**src/rtl/commit_trace_buffer.sv**
```systemverilog
// Commit-trace capture unit: snoops per-instruction commit signals into a FWFT FIFO
// and flags self-loop halt or cycle-limit timeout.
module commit_trace_buffer #(
    parameter int XLEN        = 32,
    parameter int DEPTH       = 16,
    parameter int CYCLE_LIMIT = 7800,
    parameter int OVERWRITE   = 0
) (
    input  logic                     clk,
    input  logic                     rst,
    input  logic                     enable,
    input  logic                     commit_valid,
    input  logic [XLEN-1:0]          pc_addr,
    input  logic [31:0]              instruction,
    input  logic                     reg_write,
    input  logic [4:0]               rd_addr,
    input  logic [XLEN-1:0]          rd_data,
    input  logic                     mem_write,
    input  logic [XLEN-1:0]          mem_addr,
    input  logic [XLEN-1:0]          mem_data,
    output logic                     trace_valid,
    input  logic                     trace_ready,
    output logic [31:0]              trace_cycle,
    output logic [XLEN-1:0]          trace_pc,
    output logic [31:0]              trace_instr,
    output logic                     trace_rd_we,
    output logic [4:0]               trace_rd_addr,
    output logic [XLEN-1:0]          trace_rd_data,
    output logic                     trace_mem_we,
    output logic [XLEN-1:0]          trace_mem_addr,
    output logic [XLEN-1:0]          trace_mem_data,
    output logic [$clog2(DEPTH):0]   count,
    output logic [15:0]              lost,
    output logic [31:0]              cycle,
    output logic                     halted,
    output logic                     timeout
);
    localparam int AW = $clog2(DEPTH);
    localparam int CW = AW + 1;

    typedef enum logic [1:0] {S_IDLE, S_RUN, S_HALTED, S_TIMEOUT} state_t;

    typedef struct packed {
        logic [31:0]     cycle;
        logic [XLEN-1:0] pc;
        logic [31:0]     instr;
        logic            rd_we;
        logic [4:0]      rd_addr;
        logic [XLEN-1:0] rd_data;
        logic            mem_we;
        logic [XLEN-1:0] mem_addr;
        logic [XLEN-1:0] mem_data;
    } rec_t;

    state_t          state_q, state_d;
    logic [AW-1:0]   wr_ptr_q, wr_ptr_d;
    logic [AW-1:0]   rd_ptr_q, rd_ptr_d;
    logic [CW-1:0]   count_q, count_d;
    logic [15:0]     lost_q, lost_d;
    logic [31:0]     cycle_q, cycle_d;
    logic [XLEN-1:0] prev_pc_q, prev_pc_d;

    rec_t            fifo_q [DEPTH];
    rec_t            push_rec;
    rec_t            head;

    logic            in_run;
    logic            push;
    logic            pop;
    logic            full;
    logic            wr_en;
    logic            halt_hit;
    logic            cycle_hit;

    always_comb begin
        in_run    = (state_q == S_RUN);
        push      = in_run && commit_valid;
        pop       = (count_q != '0) && trace_ready;
        full      = (count_q == CW'(DEPTH));
        halt_hit  = push && (instruction == 32'h0000_006F) && (pc_addr == prev_pc_q);
        cycle_hit = (cycle_q == 32'(CYCLE_LIMIT - 1));
        // When full without a pop, only overwrite mode lets the new record in.
        wr_en     = push && (!full || pop || (OVERWRITE != 0));
    end

    always_ff @(posedge clk or posedge rst) begin
        if (rst) begin
            state_q <= S_IDLE;
        end else begin
            state_q <= state_d;
        end
    end

    always_comb begin
        state_d = state_q;
        case (state_q)
            S_IDLE:  if (enable) state_d = S_RUN;
            S_RUN: begin
                if (halt_hit)       state_d = S_HALTED;
                else if (cycle_hit) state_d = S_TIMEOUT;
            end
            default: state_d = state_q;
        endcase
    end

    always_comb begin
        halted  = (state_q == S_HALTED);
        timeout = (state_q == S_TIMEOUT);
    end

    always_comb begin
        push_rec.cycle    = cycle_q;
        push_rec.pc       = pc_addr;
        push_rec.instr    = instruction;
        push_rec.rd_we    = reg_write && (rd_addr != 5'd0);
        push_rec.rd_addr  = rd_addr;
        push_rec.rd_data  = rd_data;
        push_rec.mem_we   = mem_write;
        push_rec.mem_addr = mem_addr;
        push_rec.mem_data = mem_data;
    end

    always_comb begin
        wr_ptr_d  = wr_ptr_q;
        rd_ptr_d  = rd_ptr_q;
        count_d   = count_q;
        lost_d    = lost_q;
        cycle_d   = cycle_q;
        prev_pc_d = prev_pc_q;
        if (in_run) cycle_d = cycle_q + 32'd1;
        if (push) prev_pc_d = pc_addr;
        if (wr_en) wr_ptr_d = wr_ptr_q + AW'(1);
        // Overwrite on a full FIFO retires the oldest entry just like a pop.
        if (pop || (wr_en && full && !pop)) rd_ptr_d = rd_ptr_q + AW'(1);
        if (wr_en && !pop && !full)    count_d = count_q + CW'(1);
        else if (pop && !wr_en)        count_d = count_q - CW'(1);
        if (push && full && !pop && (lost_q != 16'hFFFF)) lost_d = lost_q + 16'd1;
    end

    always_ff @(posedge clk or posedge rst) begin
        if (rst) begin
            wr_ptr_q  <= '0;
            rd_ptr_q  <= '0;
            count_q   <= '0;
            lost_q    <= '0;
            cycle_q   <= '0;
            prev_pc_q <= XLEN'(1);
        end else begin
            wr_ptr_q  <= wr_ptr_d;
            rd_ptr_q  <= rd_ptr_d;
            count_q   <= count_d;
            lost_q    <= lost_d;
            cycle_q   <= cycle_d;
            prev_pc_q <= prev_pc_d;
        end
    end

    // Record storage carries no reset; validity is tracked by count_q alone.
    always_ff @(posedge clk) begin
        if (wr_en) fifo_q[wr_ptr_q] <= push_rec;
    end

    always_comb begin
        head           = fifo_q[rd_ptr_q];
        trace_valid    = (count_q != '0);
        trace_cycle    = trace_valid ? head.cycle    : '0;
        trace_pc       = trace_valid ? head.pc       : '0;
        trace_instr    = trace_valid ? head.instr    : '0;
        trace_rd_we    = trace_valid ? head.rd_we    : 1'b0;
        trace_rd_addr  = trace_valid ? head.rd_addr  : '0;
        trace_rd_data  = trace_valid ? head.rd_data  : '0;
        trace_mem_we   = trace_valid ? head.mem_we   : 1'b0;
        trace_mem_addr = trace_valid ? head.mem_addr : '0;
        trace_mem_data = trace_valid ? head.mem_data : '0;
        count          = count_q;
        lost           = lost_q;
        cycle          = cycle_q;
    end

endmodule

```
**config.mk**
```make
export PLATFORM = asap7
export DESIGN_NAME = commit_trace_buffer
export DESIGN_NICKNAME = d
export VERILOG_FILES = /design/src/rtl/commit_trace_buffer.sv
export SDC_FILE = /design/constraint.sdc
export NUM_CORES = 2
export LEC_CHECK = 0
export BUFFER_PORTS_ARGS = -buffer_cell BUFx2_ASAP7_75t_R
export CAP_MARGIN = 20
export CORE_MARGIN = 1
export CORE_UTILIZATION = 33
export CORNER = BC
export CTS_BUF_LIST = BUFx4_ASAP7_75t_R BUFx8_ASAP7_75t_R
export DETAILED_ROUTE_END_ITERATION = 10
export PLACE_DENSITY = 0.51
export SLEW_MARGIN = 20
export SYNTH_ARGS = -nofsm -noshare
export SYNTH_HDL_FRONTEND = slang
export SYNTH_SLANG_ARGS = --single-unit
```
**constraint.sdc**
```tcl
# times in ps, capacitances in fF
create_clock -name clk -period 450 [get_ports clk]
set_input_delay 112.5 -clock clk [delete_from_list [all_inputs] [get_ports clk]]
set_output_delay 112.5 -clock clk [all_outputs]
set_load 0.5 [all_outputs]
```
==> flow_summary.yaml <==
layout:
  multi_input_area_um2: 1070
  n_fill_cell: 32500
  layout.nets: 18300
  area_growth_pct: 8.24
  drive_gt1_share_pct: 35.3
  seq_area_um2: 964
  fin_util_pct: 35.9
  num_antenna_cells: 0
worst_hold_path:
  min_path_cells: 2
  worst_hold_path_type: "input pin to flip-flop"
global_route:
  grt_pass1_vias: 135000
  grt_overflow: 0
  grt_max_degree: 69
  grtUsageTotal_pct: 10.3
  grt_first_pass_wirelength_um: 89600
job:
  cap_viol_max_count: 0
setup_path:
  ff2ff_setup_slack_ps: 93
  critPathMaxStageDelay_ps: 49
  worstPathArrival_ps: 405
  worst_setup_path_start_kind: "flip-flop"
  worstSetupPathType: "flip-flop to primary output"
  crit_path_max_fanout: 20
  cp_num_cells: 10
  crit_family: "buffers and inverters"
  path_cells: "BUFx6f, BUFx6f, BUFx12f, BUFx12f, BUFx12f, OA211x2, OR3x1, OA211x2, OA21x2, BUFx3"
  worst-path-buf-inv: 6
  endpoint_kind: "primary output"
  rr_worst_depth: 10
  crit_top_cell: "BUFx12f"
  required_ps: 338
  slowest_stage: "DFFASRHQNx1"
clock_tree:
  numCtsBuffers: 405
  path_clk_slew_ps: 12
  cts_tree: "done"
  cts.sinks: 3279
  cts_root_buffer: "BUFx8"
  clock_latency_ps: 113
  h-tree-depth: 5
  clock_path_buffers: 4
logic_synthesis:
  synth_cells: 17800
  ys_warn_count: 1
  post_synth_num_cell_types: 39
  avgSynthCellArea_um2: 0.126
  syn_area_um2: 2240
  ys_seq_elements: 3279
  synth_ff_type: "DFFHQNx1"
  ys_seq_area_share_pct: 43.0
  async_flop_share_pct: 2.90
detailed_routing:
  wire_per_inst_um: 3.33
  drtIter0Drc: 3047
  ant_nets: 0
  drt-pass1-iter-count: 5
  via_per_inst: 8.16
  num_vias: 159000
  finalWirelength_um: 64900
  drc: 0
power_and_ir_drop:
  p_leak_nw: 1570
  p_per_area_nw_per_um2: 27100
  peakVddDrop_mv: 6.11
floorplan:
  ioPinCount: 427
  die_y_um: 84.4
  die_area_um2: 7120
  row_count: 304
  die_x_um: 84.4
  initial_core_util_pct: 33.2
  coreArea_um2: 6760
sta:
  slew_headroom_pct: 25.7
  min_period_ps: 517
  fin_skew_ps: 13.2
  fmax_mhz: 1930
  rsz0062_at_grt: "yes"
  tightest_slew_ps: 238
  hold_viol: 0
  fin_tns_setup_ps: -9394
  setup_viol: 199
  drv_slew: 0
  worst_slack_ps: -67.3
  finalCritPeriodShare_pct: 115
status:
  violations: "negative setup slack"
  run_status: "complete, but fails checks"
placement:
  post-dp-hpwl_um: 40400
  routabilityCongestion: 0.560
  io_buffers: 426
## cells in the mapped netlist (all sizes together) (28+ instances only)
cell,n,share of area [%]
NAND2,2332,9.1
XNOR2,66,0.48
DFFASRHQN,95,1.6
OR5,28,0.15
AO21,2367,9.2
AND2,1164,4.5
NOR2,1235,4.8
OA211,1592,8.3
BUF,1711,6.3
OA21,1261,5.7
DFFHQN,3184,41
INV,1472,2.9
OAI21,209,1.1
AND3,209,0.82
OR2,134,0.52
OR3,631,2.5
OR4,56,0.26
## kinds of logic (layout without fill, tap and decap cells)
kind of cell    count (synthesis)  after routing  synth area share [%]
flops                        3279           3279                  43.0
xor+xnor                       66             66                 0.477
buf+inv                      3183           3706                  9.15
fa+ha+maj                       2              2                0.0182
other cells                     1             95               0.00195
compound gates               5440           5440                  24.4
simple gates                 5821           5821                  22.9
## flip-flops by register name, summed over array words and instances, names as in the netlist
signal	count
prev_pc_q	32
state_q	2
count	5
wr_ptr_q	4
rd_ptr_q	4
fifo_q	3184
cycle	32
lost	16
## where the power goes
group | internal, mW | switching [mW] | total [mW]
clock | 5.98 | 4.27 | 10.3
combinational | 17.2 | 13.6 | 30.9
sequential | 21.2 | 3.43 | 24.6
## what timing repair did
action                                  4_1_cts  5_1_grt
cloned                                       44       56
resized for setup                           409      237
setup buffers                                55      134
hold buffers                                 60        0
endpoints found under the hold margin       297        0
endpoints found under the setup margin      200      200
pin swaps                                    85       63
## through the flow
| step | area [µm²] | hold WS (ps) | total power, mW | instances | setup slack, ps |
|---|---|---|---|---|---|
| floorplan | 2240 | 37.9 | 48.9 | 17900 | 88.9 |
| global placement | 2250 | 39.2 | 53.6 | 18400 | 29.9 |
| detailed placement | 2250 | 39.2 | 53.6 | 18400 | 28.2 |
| CTS | 2400 | 0.00142 | 64.9 | 19300 | -76.0 |
| global route | 2430 | 14.9 | 67.9 | 19500 | -83.5 |
| finish | 2430 | 32.4 | 65.7 | 19500 | -67.3 |
## layout make-up
cell class | count | area share [%]
clock buffer | 677 | 4.36
sequential | 3279 | 39.8
inverter | 1472 | 2.68
timing repair buffer | 1507 | 7.20
tap | 1067 | 1.28
tie | 95 | 0.171
timing repair inverter | 2 | 0.00721
multi-input combinational | 11300 | 44.3
clock inverter | 48 | 0.286
## per-layer routing
metal  vias up  part of all wire, %  track usage [%]  routed length (µm)
M1       59100                    -                -                   -
M2       91700                   43             25.8               28000
M3        7101                   47             20.7               30800
M4         923                  7.1             1.79                4610
M5           5                  2.3             1.66                1520
M6           0               0.0031                0                   2
M7           -                    0                0                   0
## placed cells by master, fill, tap and decap left out, types with 7 or more instances in the layout
cell,synthesis,routed
BUFx3,302,520
OR5x2,0,8
OR5x1,28,20
OR4x2,1,9
BUFx8,0,507
CKINVDCx6p67,0,8
AND3x1,208,208
AO21x1,2367,2367
OAI21x1,209,209
BUFx10,0,16
AND4x2,1,9
BUFx4,0,202
XNOR2x2,59,59
NOR2x1,1235,1235
TIEHIx1,1,95
BUFx4f,50,48
DFFASRHQNx1,95,95
BUFx2,1285,445
OA21x2,1261,1261
NAND2x2,0,15
OR4x1,55,47
NAND2x1,2332,2317
BUFx6f,42,296
INVx4,2,11
INVx1,1470,1465
INVx2,0,16
OA211x2,1592,1592
INVx3,0,9
BUFx12f,32,133
AND4x1,17,9
OR2x2,134,134
AND5x2,4,8
AND2x2,1164,1160
XNOR2x1,7,7
BUFx16f,0,12
OR3x1,630,630
DFFHQNx1,3184,3184
## final timing paths
check	from	endpoint
max in group asynchronous	rst	prev_pc_q[0]$_DFFE_PP1P_
setup reg to reg	state_q[0]$_DFFE_PP0P_	count[3]$_DFFE_PP0P_
hold reg to reg	lost[15]$_DFFE_PP0P_	lost[15]$_DFFE_PP0P_
hold / removal	mem_addr[13]	fifo_q[4][45]$_DFFE_PP_
setup / recovery	rd_ptr_q[0]$_DFFE_PP0P_	trace_rd_addr[4]
min in group asynchronous	rst	lost[2]$_DFFE_PP0P_
## worst register-to-register path, stage delays in order, from the launching register on
cell and delay, ps:
DFFASRHQNx1 76, INVx4 28, AND3x4 39, OAI21x1 24, INVx1 15, FAx1 35
FAx1 34, OR5x1 37, OA22x2 20, OA21x2 17, XNOR2x2 20
(Power assumes the default switching activity.)
